## config.mk

```make
export PLATFORM = asap7
export DESIGN_NAME = result_drain
export DESIGN_NICKNAME = d
export VERILOG_FILES = /design/src/rtl/simax_pkg.sv /design/src/rtl/sat_narrow.sv /design/src/rtl/result_drain.sv
export SDC_FILE = /design/constraint.sdc
export NUM_CORES = 1
export LEC_CHECK = 0
export ABC_AREA = 1
export BUFFER_PORTS_ARGS = -buffer_cell BUFx4_ASAP7_75t_R
export CORE_AREA = 1 1 18.8 19
export CORNER = WC
export CTS_CLUSTER_SIZE = 14
export DETAILED_ROUTE_END_ITERATION = 12
export DIE_AREA = 0 0 19.8 20
export GPL_ROUTABILITY_DRIVEN = 0
export PLACE_DENSITY = 0.78
export SLEW_MARGIN = 15
export SYNTH_ARGS = -nofsm -noshare
export SYNTH_HDL_FRONTEND = slang
export SYNTH_HIERARCHICAL = 1
export SYNTH_MINIMUM_KEEP_SIZE = 0
export SYNTH_SLANG_ARGS = --single-unit
```

## constraint.sdc

```tcl
# times in ps, capacitances in fF
create_clock -name clk -period 1000 [get_ports clk]
set_input_delay 100 -clock clk [delete_from_list [all_inputs] [get_ports clk]]
set_output_delay 100 -clock clk [all_outputs]
set_load 1 [all_outputs]
```

## src/rtl/simax_pkg.sv

```systemverilog
// Definitions shared by the systolic-array output stages: FSM state codes and
// signed narrowing with saturation.
package simax_pkg;

    localparam logic [1:0] ST_IDLE   = 2'd0;
    localparam logic [1:0] ST_STREAM = 2'd1;
    localparam logic [1:0] ST_DONE   = 2'd2;

    localparam int SAT_W = 64;

    typedef struct packed {
        logic                    sat;
        logic signed [SAT_W-1:0] data;
    } sat_res_t;

    // v is a sign-extended accumulator; the result fits in out_w bits (out_w < SAT_W).
    function automatic sat_res_t sat_narrow(input logic signed [SAT_W-1:0] v,
                                            input int                      out_w);
        sat_res_t                r;
        logic signed [SAT_W-1:0] hi;
        logic signed [SAT_W-1:0] lo;
        hi = (64'sd1 <<< (out_w - 1)) - 64'sd1;
        lo = -(64'sd1 <<< (out_w - 1));
        if (v > hi) begin
            r.data = hi;
            r.sat  = 1'b1;
        end else if (v < lo) begin
            r.data = lo;
            r.sat  = 1'b1;
        end else begin
            r.data = v;
            r.sat  = 1'b0;
        end
        return r;
    endfunction

endpackage

```

## src/rtl/sat_narrow.sv

```systemverilog
// Combinational signed saturation of one ACC_W accumulator down to OUT_W.
module sat_narrow #(
    parameter int ACC_W = 24,
    parameter int OUT_W = 16
) (
    input  logic [ACC_W-1:0] acc,
    output logic [OUT_W-1:0] data,
    output logic             sat
);
    simax_pkg::sat_res_t              res;
    logic signed [simax_pkg::SAT_W-1:0] acc_ext;
    logic                             unused_hi;

    assign acc_ext = simax_pkg::SAT_W'(signed'(acc));

    always_comb begin
        res = simax_pkg::sat_narrow(acc_ext, OUT_W);
    end

    assign data      = res.data[OUT_W-1:0];
    assign sat       = res.sat;
    // Upper bits are pure sign extension once saturated.
    assign unused_hi = ^res.data[simax_pkg::SAT_W-1:OUT_W];

endmodule

```

## src/rtl/result_drain.sv

```systemverilog
// Snapshots the systolic array accumulators on a store_en rising edge and
// streams them row-major, saturated and addressed, over a valid/ready port.
//
// state  | meaning
// IDLE   | waiting for a store_en rising edge to capture
// STREAM | presenting snapshot[index], advancing on each handshake
// DONE   | stream complete, waiting for store_en to drop
module result_drain
    import simax_pkg::*;
#(
    parameter int ROWS   = 2,
    parameter int COLS   = 4,
    parameter int ACC_W  = 24,
    parameter int OUT_W  = 16,
    parameter int ADDR_W = 8
) (
    input  logic                      clk,
    input  logic                      rst,
    input  logic                      store_en,
    input  logic [ROWS*COLS*ACC_W-1:0] acc_flat,
    input  logic [ADDR_W-1:0]         base_addr,
    output logic                      out_valid,
    input  logic                      out_ready,
    output logic [OUT_W-1:0]          out_data,
    output logic [ADDR_W-1:0]         out_addr,
    output logic                      out_sat,
    output logic                      out_last,
    output logic                      busy,
    output logic                      drain_done
);
    localparam int N     = ROWS * COLS;
    localparam int IDX_W = (N > 1) ? $clog2(N) : 1;
    localparam logic [IDX_W-1:0] LAST_IDX = IDX_W'(N - 1);

    logic [1:0]         state;
    logic               store_en_q;
    logic [IDX_W-1:0]   idx;
    logic [N*ACC_W-1:0] snap;
    logic [ADDR_W-1:0]  base_q;
    logic [ACC_W-1:0]   sel_acc;
    logic [OUT_W-1:0]   sat_data;
    logic               sat_flag;
    logic               streaming;

    assign streaming = (state == ST_STREAM);
    assign sel_acc   = snap[int'(idx)*ACC_W +: ACC_W];

    sat_narrow #(
        .ACC_W(ACC_W),
        .OUT_W(OUT_W)
    ) u_sat (
        .acc  (sel_acc),
        .data (sat_data),
        .sat  (sat_flag)
    );

    always_ff @(posedge clk or posedge rst) begin
        if (rst) begin
            state      <= ST_IDLE;
            store_en_q <= 1'b0;
            idx        <= '0;
            snap       <= '0;
            base_q     <= '0;
        end else begin
            store_en_q <= store_en;
            case (state)
                ST_IDLE: begin
                    if (store_en && !store_en_q) begin
                        snap   <= acc_flat;
                        base_q <= base_addr;
                        idx    <= '0;
                        state  <= ST_STREAM;
                    end
                end
                ST_STREAM: begin
                    if (out_ready) begin
                        if (idx == LAST_IDX) begin
                            idx   <= '0;
                            state <= ST_DONE;
                        end else begin
                            idx <= idx + IDX_W'(1);
                        end
                    end
                end
                ST_DONE: begin
                    if (!store_en) state <= ST_IDLE;
                end
                default: state <= ST_IDLE;
            endcase
        end
    end

    // Word fields are forced to zero outside STREAM so idle outputs are clean.
    assign out_valid  = streaming;
    assign out_data   = streaming ? sat_data : '0;
    assign out_addr   = streaming ? (base_q + ADDR_W'(idx)) : '0;
    assign out_sat    = streaming && sat_flag;
    assign out_last   = streaming && (idx == LAST_IDX);
    assign busy       = streaming;
    assign drain_done = (state == ST_DONE);

endmodule

```

==> results.py, run 1 <==
metrics = {
    "global_routing": {
        "via_count_of_the_first_global_routing_pass": 11462,
        "grt_remaining_overflow": 0,
        "total_routing_resource_utilization_after_global_routing_pct": 12.1,
        "wire_length_of_the_first_global_routing_pass_mm": 6.12,
        "grt_max_degree": 101,
    },
    "timing": {
        "timing.final.max_slew_violations": 0,
        "tns_ps": 0,
        "max_slew_margin_pct": 14.7,
        "unrepaired_setup_endpoints_after_global_routing": "false",
        "finClkSkew_ps": 9.74,
        "max_clock_freq_mhz": 1090,
        "fin_crit_period_ps": 916,
        "final_number_of_setup_violating_endpoints": 0,
        "number_of_hold_slack_violations_in_the_final_timing_report": 0,
        "final.period_utilization_pct": 91.6,
        "worstMarginPinSlew_ps": 273,
    },
    "placement": {
        "dp_hpwl_mm": 2.79,
        "placedInstanceArea_um2": 189,
        "port_buffers": 232,
    },
    "synth": {
        "synth_ff_type": "DFFASRHQNx1_ASAP7_75t_R",
        "synth_top_area_share_pct": 49.2,
        "synth.lib_cells_used.distinct": 28,
        "syn-mean-instance-area_um2": 0.144,
        "synth-warning-count": 33,
        "post_synthesis_instance_area_um2": 159,
        "synthDominantAreaCellType": "DFFASRHQNx1_ASAP7_75t_R",
        "async_reset_ff_share_pct": 100,
        "synth_area_leaders": "DFFASRHQNx1_ASAP7_75t_R, AO21x1_ASAP7_75t_R, NOR2x1_ASAP7_75t_R, OA21x2_ASAP7_75t_R, AND2x2_ASAP7_75t_R",
        "post_synth_inst_count": 1101,
        "synth-seq-cells": 206,
        "synth-seq-area-share_pct": 49.2,
    },
    "clock_tree": {
        "tritoncts": "done",
        "cts_setup_buffers": 0,
        "clockRootBuffer": "BUFx4_ASAP7_75t_R",
        "clockBufferDepth": 3,
        "cts_htree_levels": 1,
        "clock_latency_ps": 141,
        "numClockSinks": 206,
        "cts_buffers": 26,
        "worst_setup_hold_path_clk_slew_ps": 24,
    },
    "final_layout": {
        "layout_common_cells": "AO21x1_ASAP7_75t_R, BUFx4_ASAP7_75t_R, NOR2x1_ASAP7_75t_R, BUFx2_ASAP7_75t_R",
        "final_nets": 1900,
        "mostFrequentLayoutCell": "AO21x1_ASAP7_75t_R",
        "area_growth_pct": 33.2,
        "finish.instance_area_um2": 211,
        "post_route_cells_drive_above_1_share_pct": 35.5,
        "n_antenna_cell": 0,
    },
    "floorplanning": {
        "core_area_um2": 317,
        "initial_core_util_pct": 50.1,
        "floorplan.rows": 66,
        "top_level_i_o_count": 233,
        "die_width_um": 19.8,
        "fp.dieH_um": 20,
        "die-area_um2": 396,
    },
    "outcome": {
        "run_status": "complete, no violations",
    },
    "route": {
        "dr.first_iter.drc_count": 458,
        "ant_nets": 0,
        "number_of_vias_per_cell": 6.73,
        "drc_errors_left": 0,
        "wl_m4_um": 422,
        "wl_per_cell_um": 2.19,
        "drt-total-wl_mm": 4.04,
        "detailed_router_iteration_count_before_antenna_repair": 4,
        "m2Wirelength_mm": 1.32,
        "routed.top_layer": "M7",
        "m3WireLength_mm": 2.10,
        "vias": 12420,
    },
    "worst_setup_path": {
        "critical-path-max-stage-delay_ps": 134,
        "worstRegToRegCells": 6,
        "crit_path_cell_trace": "BUFx5 -> AO21x1 -> OA21x2 -> AOI22x1 -> NAND2x1 -> NOR2x1 -> AOI21x1 -> BUFx2 -> AOI21x1 -> AND3x1 -> BUFx4",
        "setup.worst_path.start_class": "register",
        "timing.setup.critical_path_class": "reg -> out",
        "crit_slowest_cell": "BUFx5_ASAP7_75t_R",
        "cp.arrival_ps": 816,
        "timing.critical_path.mode_cell": "AOI21x1_ASAP7_75t_R",
        "critical_path_peak_fanout": 100,
        "cp.required_ps": 900,
        "worst_setup_end_kind": "primary output",
    },
    "min_path": {
        "hold_depth": 4,
        "min-delay-path-class": "in -> reg",
    },
    "power_and_ir_drop": {
        "netSwitchingPower_mw": 0.450,
        "powerDensity_nw_per_um2": 5870,
        "internal_power_of_the_cells_mw": 0.787,
        "max-vdd-ir-drop_uv": 2400,
        "swShare_pct": 36.3,
        "share_of_total_power_in_the_clock_network_pct": 13.7,
        "power.sequential.fraction_pct": 33.3,
        "combinationalPowerShare_pct": 53.0,
        "leakage_power_summed_over_all_cells_nw": 2000,
        "total_power_mw": 1.24,
    },
    "flow_run": {
        "max_cap_viol_count": 0,
    },
}
-- sequential cells by signal, summed over array words and instances (netlist names) --
signal	cells
store_en_q	1
snap	192
base_q	8
idx	3
state	2
-- metal layers --
layer,track usage [%],vias to the layer above
M6,0,2
M2,26.8,6742
M7,0,-
M1,-,4682
M5,3.70,2
M4,2.82,167
M3,25.8,825
-- synth_stat cells (all sizes together) (3+ instances only) --
| library cell | number |
|---|---|
| AOI22 | 25 |
| NAND2 | 16 |
| OAI21 | 4 |
| AND2 | 50 |
| INV | 36 |
| NAND3 | 3 |
| NOR2 | 219 |
| DFFASRHQN | 206 |
| AOI21 | 23 |
| BUF | 90 |
| AO21 | 350 |
| OA21 | 49 |
| AND3 | 23 |
-- per-stage QoR --
stage | instances | hold WS, ps | utilization, % | worst slack [ps]
6_report | 1846 | 25.3 | 66.7 | 84.5
5_1_grt | 1846 | 13.1 | 66.7 | 56.5
4_1_cts | 1829 | 0.0236 | 66.2 | 87.0
3_5_place_dp | 1593 | 111 | 59.6 | 243
3_3_place_gp | 1593 | 111 | 59.6 | 248
2_1_floorplan | 1306 | 81.1 | - | 388
-- layout make-up --
type | instances | area (um2)
fillers | 1542 | 105
well taps | 132 | 3.85
multi-input cells | 768 | 71.1
tie cells | 206 | 9.01
repair buffers | 451 | 40.4
inverters | 36 | 1.78
clock buffers | 46 | 6.97
clock inverters | 1 | 0.0875
flip-flops and latches | 206 | 78.1
-- path summary, 6_finish.rpt --
| path | slack (ps) | endpoint | start |
|---|---|---|---|
| worst min register to register | 112 | snap[178] | snap[178] |
| max in group asynchronous | 743 | snap[114] | rst |
| worst min-delay path | 25 | state[0] | out_ready |
| min in group asynchronous | 26 | snap[154] | rst |
| worst max-delay path | 84 | out_data[7] | idx[0] |
| worst max register to register | 364 | snap[55] | state[1] |
-- worst max-delay path, delay by kind of cell, from the launching register on --
| kind | cells | cell delay, ps |
|---|---|---|
| buffers and inverters | 3 | 270 |
| AO/OA/AOI/OAI | 5 | 197 |
| flip-flops | 1 | 103 |
| AND/OR/NAND/NOR | 3 | 83 |
-- power groups by stage --
stage | Combinational (mW) | Sequential, mW | Clock (mW)
2_1_floorplan | 0.541 | 0.397 | 0
3_3_place_gp | 0.631 | 0.415 | 0
3_5_place_dp | 0.637 | 0.414 | 0
5_1_grt | 0.686 | 0.417 | 0.179
4_1_cts | 0.649 | 0.412 | 0.171
6_report | 0.657 | 0.413 | 0.170
-- timing repair --
action	CTS	global route
gates resized for setup	0	0
hold buffers	189	15
endpoints found under the hold margin	188	19
-- logic make-up after synthesis --
family | synth area share [%]
AOI/OAI and AO/OA | 27.2
other | 0.0276
xor gates and xnor gates | 0.110
buffers and inverters | 5.94
and+or+nand+nor | 17.4
adders and majority gates | 0.129
DFF | 49.2
Power figures use the tool's default switching activity.
==> run 2: changes to the inputs <==
Settings changed: BUFFER_PORTS_ARGS -buffer_cell BUFx4_ASAP7_75t_R to unset, CORE_AREA 1 1 18.8 19 to 1 1 17.8 18, DIE_AREA 0 0 19.8 20 to 0 0 18.8 19, DONT_BUFFER_PORTS set to 1, PLACE_DENSITY 0.78 to 0.76.
==> run 2 against run 1 <==
  * Die area is 9.8% lower
  * First-iteration DRC count is 4.8% lower
  * Utilization rose by 5.6 points
  * Combinational power up 8.8%
  * Largest power group unchanged
  * Critical endpoint unchanged
  * Critical path type unchanged
  * Highest routed layer is now M5
  * Final area decreased by 4.1%
==> results.py, run 2 (synthesis gave the netlist of run 1 again) <==
metrics = {
    "placement": {
        "port_buffers": 0,
        "dp_hpwl_mm": 2.69,
        "placedInstanceArea_um2": 165,
        "placed_cells": 1355,
    },
    "power_and_ir_drop": {
        "powerDensity_nw_per_um2": 6360,
        "max-vdd-ir-drop_uv": 2460,
        "leakage_power_summed_over_all_cells_nw": 1820,
    },
    "clock_tree": {
        "clockBufferDepth": 3,
        "cts_hold_buf": 281,
        "cts_htree_levels": 1,
        "cts-resized-gates": 0,
        "cts_buffers": 26,
        "clockRootBuffer": "BUFx4_ASAP7_75t_R",
        "worst_setup_hold_path_clk_slew_ps": 24,
        "numClockSinks": 206,
        "cts_setup_buffers": 0,
        "clock_latency_ps": 143,
        "tritoncts": "done",
    },
    "route": {
        "number_of_vias_per_cell": 6.94,
        "drt-total-wl_mm": 4.17,
        "drc_errors_left": 0,
        "ant_nets": 0,
        "wl_per_cell_um": 2.30,
        "vias": 12598,
        "detailed_router_iteration_count_before_antenna_repair": 4,
        "dr.first_iter.drc_count": 436,
    },
    "worst_setup_path": {
        "crit_slowest_cell": "DFFASRHQNx1_ASAP7_75t_R",
        "worst_setup_end_kind": "primary output",
        "cp.required_ps": 900,
        "timing.critical_path.mode_cell": "AOI21x1_ASAP7_75t_R",
        "crit_path_cell_trace": "INVx4 -> AND2x2 -> OA21x2 -> AOI22x1 -> NAND2x1 -> NOR2x1 -> AOI21x1 -> BUFx2 -> AOI21x1 -> AND3x1",
        "worstRegToRegCells": 7,
        "crit_end": "out_data[7]",
        "timing.setup.critical_path_class": "reg -> out",
        "critical_path_peak_fanout": 73,
        "logic_depth_of_the_worst_path_buffers_included": 10,
        "path_delay_family": "compound AO/OA/AOI/OAI gates",
        "path_buf_inv": 2,
        "setup.worst_path.start_class": "register",
        "critPathLaunch": "idx[0]",
        "critical-path-max-stage-delay_ps": 111,
        "regToRegStartpoint": "state[1]",
        "regToRegEndpoint": "snap[177]",
        "cp.arrival_ps": 808,
        "reg2reg_setup_slack_ps": 379,
    },
    "timing": {
        "unrepaired_setup_endpoints_after_global_routing": "false",
        "fin_crit_period_ps": 908,
        "tns_ps": 0,
        "final.period_utilization_pct": 90.8,
        "worstMarginPinSlew_ps": 273,
        "max_slew_margin_pct": 14.6,
        "timing.final.max_slew_violations": 0,
        "number_of_hold_slack_violations_in_the_final_timing_report": 0,
        "final_number_of_setup_violating_endpoints": 0,
        "max_clock_freq_mhz": 1100,
        "finClkSkew_ps": 9.32,
    },
    "final_layout": {
        "largest_register_ffs": 192,
        "post_route_cells_drive_above_1_share_pct": 34.6,
        "area_growth_pct": 27.8,
        "finish.instance_area_um2": 203,
        "reg_with_most_ffs": "snap",
        "n_antenna_cell": 0,
        "final_nets": 1876,
        "stdcell_count": 1814,
        "mostFrequentLayoutCell": "BUFx2_ASAP7_75t_R",
        "layout_common_cells": "BUFx2_ASAP7_75t_R, AO21x1_ASAP7_75t_R, NOR2x1_ASAP7_75t_R, DFFASRHQNx1_ASAP7_75t_R, TIEHIx1_ASAP7_75t_R",
        "largestRegisters": "snap: 192 flops, base_q: 8 flops, idx: 3 flops",
    },
    "min_path": {
        "min-delay-path-class": "in -> reg",
    },
    "global_routing": {
        "via_count_of_the_first_global_routing_pass": 11208,
        "total_routing_resource_utilization_after_global_routing_pct": 13.4,
        "grt_max_degree": 101,
        "grt_remaining_overflow": 0,
        "wire_length_of_the_first_global_routing_pass_mm": 6.02,
    },
    "floorplanning": {
        "floorplan.rows": 62,
        "fp.dieH_um": 19,
        "die_width_um": 18.8,
        "initial_core_util_pct": 56.6,
        "core_area_um2": 280,
        "top_level_i_o_count": 233,
        "die-area_um2": 357,
    },
    "outcome": {
        "run_status": "complete, no violations",
    },
    "flow_run": {
        "max_cap_viol_count": 0,
    },
}
## run 2: changes by cell type in the layout (fill, tap and decap cells not counted), sizes merged
cell,delta
BUF,-26
INV,+2
## run 2: worst min-delay path by stage
stage,slack (ps),cells past startpoint,startpoint,end
3_3_place_gp,81,0,store_en,store_en_q
6_report,11,3,acc_flat[150],snap[150]
5_1_grt,2,3,acc_flat[11],snap[11]
3_5_place_dp,81,0,store_en,store_en_q
2_1_floorplan,81,0,store_en,store_en_q
4_1_cts,-42,1,acc_flat[168],snap[168]
## run 2: metrics by stage
stage | hold slack (ps) | utilization [%] | setup slack, ps | total power [mW]
finish | 10.5 | 72.3 | 92.5 | 1.29
global route | 2.41 | 72.3 | 68.7 | 1.33
CTS | -41.6 | 68.5 | 86.5 | 1.23
detailed placement | 81.4 | 58.9 | 240 | 0.993
global placement | 81.4 | 58.9 | 250 | 0.988
floorplan | 81.1 | - | 388 | 0.937
## run 2: cell type report
| class | instances | area (um2) |
|---|---|---|
| inverter | 36 | 1.78 |
| timing repair buffer | 427 | 32.6 |
| sequential | 206 | 78.1 |
| tap | 124 | 3.62 |
| tie | 206 | 9.01 |
| fill | 1372 | 77.5 |
| clock buffer | 44 | 6.28 |
| multi-input combinational | 768 | 71.1 |
| clock inverter | 3 | 0.219 |
## run 2: where the power goes
part	leakage, nW	internal (mW)	total, mW	switching, mW
sequential	486	0.332	0.414	0.0815
combinational	1220	0.388	0.715	0.327
clock	116	0.0912	0.160	0.0688
## run 2: worst reg2reg max path, stage by stage (launching register included)
cell	delay [ps]
DFFASRHQNx1_ASAP7_75t_R	80
BUFx2_ASAP7_75t_R	89
NAND2x2_ASAP7_75t_R	41
NOR2x2_ASAP7_75t_R	85
BUFx5_ASAP7_75t_R	145
NOR2x1_ASAP7_75t_R	97
AO21x1_ASAP7_75t_R	42
BUFx2_ASAP7_75t_R	31
## run 2: metal layers
metal  global-route usage, %  vias up  wire length, um
M3                      28.8     1044             2200
M4                      4.60      194              531
M7                         0        -                0
M5                      5.00        0              233
M1                         -     4633                -
M6                         0        0                0
M2                      27.2     6727             1200
==> run 3: changes to the inputs <==
Settings changed: CTS_CLUSTER_SIZE 14 to 10, PLACE_DENSITY 0.76 to unset, PLACE_DENSITY_LB_ADDON set to 0.08, SYNTH_HIERARCHICAL 1 to unset, SYNTH_MINIMUM_KEEP_SIZE 0 to unset.
==> run 3 against run 2 <==
  * Sequential share of layout area shrank 0.68 points
  * Clock power rose by 4%
  * Final cell count increased by 1.4%
  * Clock skew increased by 3.1 ps
  * Critical endpoint is now out_data[5]
  * Largest power group unchanged
==> results.py, run 3 <==
metrics = {
    "outcome": {
        "run_status": "complete, no violations",
    },
    "route": {
        "drc_errors_left": 0,
        "m3WireLength_mm": 1.95,
        "wl_m4_um": 445,
        "vias": 12528,
        "drt-total-wl_mm": 3.81,
        "detailed_router_iteration_count_before_antenna_repair": 4,
        "dr.first_iter.drc_count": 375,
        "wl_per_cell_um": 2.07,
        "ant_nets": 0,
        "routed.top_layer": "M5",
        "m2Wirelength_mm": 1.19,
        "number_of_vias_per_cell": 6.81,
    },
    "timing": {
        "number_of_hold_slack_violations_in_the_final_timing_report": 0,
        "unrepaired_setup_endpoints_after_global_routing": "false",
        "fin_crit_period_ps": 927,
        "finClkSkew_ps": 12.5,
        "final_number_of_setup_violating_endpoints": 0,
        "max_slew_margin_pct": 12.1,
        "final.period_utilization_pct": 92.7,
        "tns_ps": 0,
        "timing.final.max_slew_violations": 0,
        "max_clock_freq_mhz": 1080,
        "worstMarginPinSlew_ps": 281,
    },
    "power_and_ir_drop": {
        "max-vdd-ir-drop_uv": 2510,
        "internal_power_of_the_cells_mw": 0.789,
        "total_power_mw": 1.27,
        "power.sequential.fraction_pct": 32.8,
        "leakage_power_summed_over_all_cells_nw": 1810,
        "swShare_pct": 37.8,
        "netSwitchingPower_mw": 0.481,
        "powerDensity_nw_per_um2": 6160,
        "share_of_total_power_in_the_clock_network_pct": 13.1,
        "combinationalPowerShare_pct": 54.1,
    },
    "clock_tree": {
        "clockRootBuffer": "BUFx4_ASAP7_75t_R",
        "numClockSinks": 206,
        "clockBufferDepth": 3,
        "cts_buffers": 27,
        "clock_latency_ps": 145,
        "tritoncts": "done",
        "cts-resized-gates": 0,
        "cts_htree_levels": 1,
        "worst_setup_hold_path_clk_slew_ps": 23,
    },
    "final_layout": {
        "largestRegisters": "snap: 192 flops, base_q: 8 flops, idx: 3 flops",
        "reg_with_most_ffs": "snap",
        "stdcell_count": 1840,
        "final_nets": 1905,
        "mostFrequentLayoutCell": "BUFx2_ASAP7_75t_R",
        "finish.instance_area_um2": 206,
        "area_growth_pct": 27.9,
        "n_fill_cell": 1389,
        "layout_common_cells": "BUFx2_ASAP7_75t_R, AO21x1_ASAP7_75t_R, NOR2x1_ASAP7_75t_R, DFFASRHQNx1_ASAP7_75t_R, TIEHIx1_ASAP7_75t_R",
        "largest_register_ffs": 192,
        "post_route_cells_drive_above_1_share_pct": 32.4,
        "n_antenna_cell": 0,
    },
    "floorplanning": {
        "die_width_um": 18.8,
        "die-area_um2": 357,
        "core_area_um2": 280,
        "floorplan.rows": 62,
        "top_level_i_o_count": 233,
        "fp.dieH_um": 19,
        "initial_core_util_pct": 57.6,
    },
    "synth": {
        "synth_xor_xnor_area_share_pct": 0.199,
        "post_synthesis_instance_area_um2": 161,
        "synth_top_area_share_pct": 48.4,
        "combinational_family_with_the_most_area_after_synthesis": "compound AO/OA/AOI/OAI gates",
        "post-synth-top-count-cell": "AO21x1_ASAP7_75t_R",
        "async_reset_ff_share_pct": 100,
        "synth-seq-cells": 206,
        "syn-mean-instance-area_um2": 0.147,
        "post_synth_inst_count": 1099,
        "post_synth_and_or_nand_nor_area_fraction_pct": 20.3,
        "synth-compound-area-share_pct": 25.3,
        "synthAdderAreaFrac_pct": 0.127,
        "synth_area_leaders": "DFFASRHQNx1_ASAP7_75t_R, AO21x1_ASAP7_75t_R, NOR2x1_ASAP7_75t_R, AOI21x1_ASAP7_75t_R, BUFx2_ASAP7_75t_R",
        "synth.lib_cells_used.distinct": 33,
        "synthDominantAreaCellType": "DFFASRHQNx1_ASAP7_75t_R",
        "synthTopCellsByCount": "AO21x1_ASAP7_75t_R, NOR2x1_ASAP7_75t_R, DFFASRHQNx1_ASAP7_75t_R",
        "synth-seq-area-share_pct": 48.4,
        "synth-warning-count": 1,
        "synth_ff_type": "DFFASRHQNx1_ASAP7_75t_R",
    },
    "worst_setup_path": {
        "setup.worst_path.start_class": "register",
        "worst_setup_end_kind": "primary output",
        "timing.setup.critical_path_class": "reg -> out",
        "cp.arrival_ps": 827,
        "critical_path_peak_fanout": 53,
        "cp.required_ps": 900,
    },
    "placement": {
        "placed_cells": 1355,
        "port_buffers": 0,
        "placedInstanceArea_um2": 168,
        "dp_hpwl_mm": 2.37,
    },
    "global_routing": {
        "grt_max_degree": 100,
        "grt_remaining_overflow": 0,
        "total_routing_resource_utilization_after_global_routing_pct": 12.0,
        "wire_length_of_the_first_global_routing_pass_mm": 5.54,
        "via_count_of_the_first_global_routing_pass": 10954,
    },
    "min_path": {
        "min-delay-path-class": "in -> async",
    },
    "flow_run": {
        "max_cap_viol_count": 0,
    },
}
run 3: cell count changes in the layout (fill, tap and decap cells not counted), moves of 24 or more:
cell,delta
NAND2x1_ASAP7_75t_R,+36
AO21x1_ASAP7_75t_R,-32
AOI21x1_ASAP7_75t_R,+31
OAI21x1_ASAP7_75t_R,+28
AOI22x1_ASAP7_75t_R,-24
BUFx2_ASAP7_75t_R,+27
OA21x2_ASAP7_75t_R,-46
NOR2x1_ASAP7_75t_R,+26
run 3: stage by stage:
step,setup slack [ps],hold WS [ps],utilization [%]
finish,72.9,9.12,73.6
global route,37.8,-0.813,73.6
CTS,72.1,-45.5,69.5
detailed placement,230,81.5,59.8
global placement,241,81.6,59.8
floorplan,416,81.1,-
run 3: cell type report:
| cell class | instances | area [um2] | share of cell area, % |
|---|---|---|---|
| inverter | 18 | 1.36 | 0.657 |
| sequential | 206 | 78.1 | 37.8 |
| clock buffer | 43 | 6.58 | 3.19 |
| tie | 206 | 9.01 | 4.37 |
| multi-input combinational | 787 | 74.0 | 35.9 |
| tap | 124 | 3.62 | 1.75 |
| timing repair buffer | 454 | 33.5 | 16.2 |
| clock inverter | 2 | 0.190 | 0.0919 |
run 3: logic make-up (layout without fill, tap and decap cells):
group | Yosys count | count (layout)
buffers and inverters | 105 | 517
xor gates and xnor gates | 2 | 2
DFF | 206 | 206
AOI/OAI and AO/OA | 425 | 425
adders and majority gates | 1 | 1
other | 1 | 206
and+or+nand+nor | 359 | 359
run 3: timing repair:
| item | CTS | global route |
|---|---|---|
| hold endpoints to repair | 279 | 169 |
| setup buffers | 0 | 0 |
| setup endpoints to repair | 0 | 0 |
| hold buffers | 281 | 159 |
run 3: worst paths after layout:
kind                               start     endpoint  slack, ps  cells past startpoint
setup / recovery                  idx[1]  out_data[5]         73                      9
hold reg to reg               store_en_q     state[1]        131                      2
max in group asynchronous            rst    snap[189]        747                      4
hold / removal                       rst    snap[177]          9                      3
min in group clk           acc_flat[132]    snap[132]          9                      3
setup reg to reg                state[1]    snap[128]        386                      5
run 3: power by group through the flow:
stage                     registers (mW)  clock network, mW  logic, mW
after floorplan                    0.406                  0      0.535
after global placement             0.419                  0      0.560
after detailed placement           0.418                  0      0.565
after CTS                          0.417              0.167      0.646
after global routing               0.422              0.174      0.722
final                              0.417              0.166      0.688
run 3: layer usage:
| layer | global-route usage (%) | up-vias |
|---|---|---|
| M1 | - | 4666 |
| M2 | 26.7 | 6796 |
| M3 | 23.9 | 896 |
| M4 | 3.52 | 170 |
| M5 | 5.28 | 0 |
| M6 | 0 | 0 |
| M7 | 0 | - |
run 3: critical path, stage by stage, from the launching register on:
cell,delay (ps)
DFFASRHQNx1_ASAP7_75t_R,155
BUFx5_ASAP7_75t_R,113
AO21x1_ASAP7_75t_R,55
AO21x1_ASAP7_75t_R,33
AND2x2_ASAP7_75t_R,32
OAI21x1_ASAP7_75t_R,35
INVx3_ASAP7_75t_R,59
OAI21x1_ASAP7_75t_R,49
BUFx2_ASAP7_75t_R,90
AOI21x1_ASAP7_75t_R,41
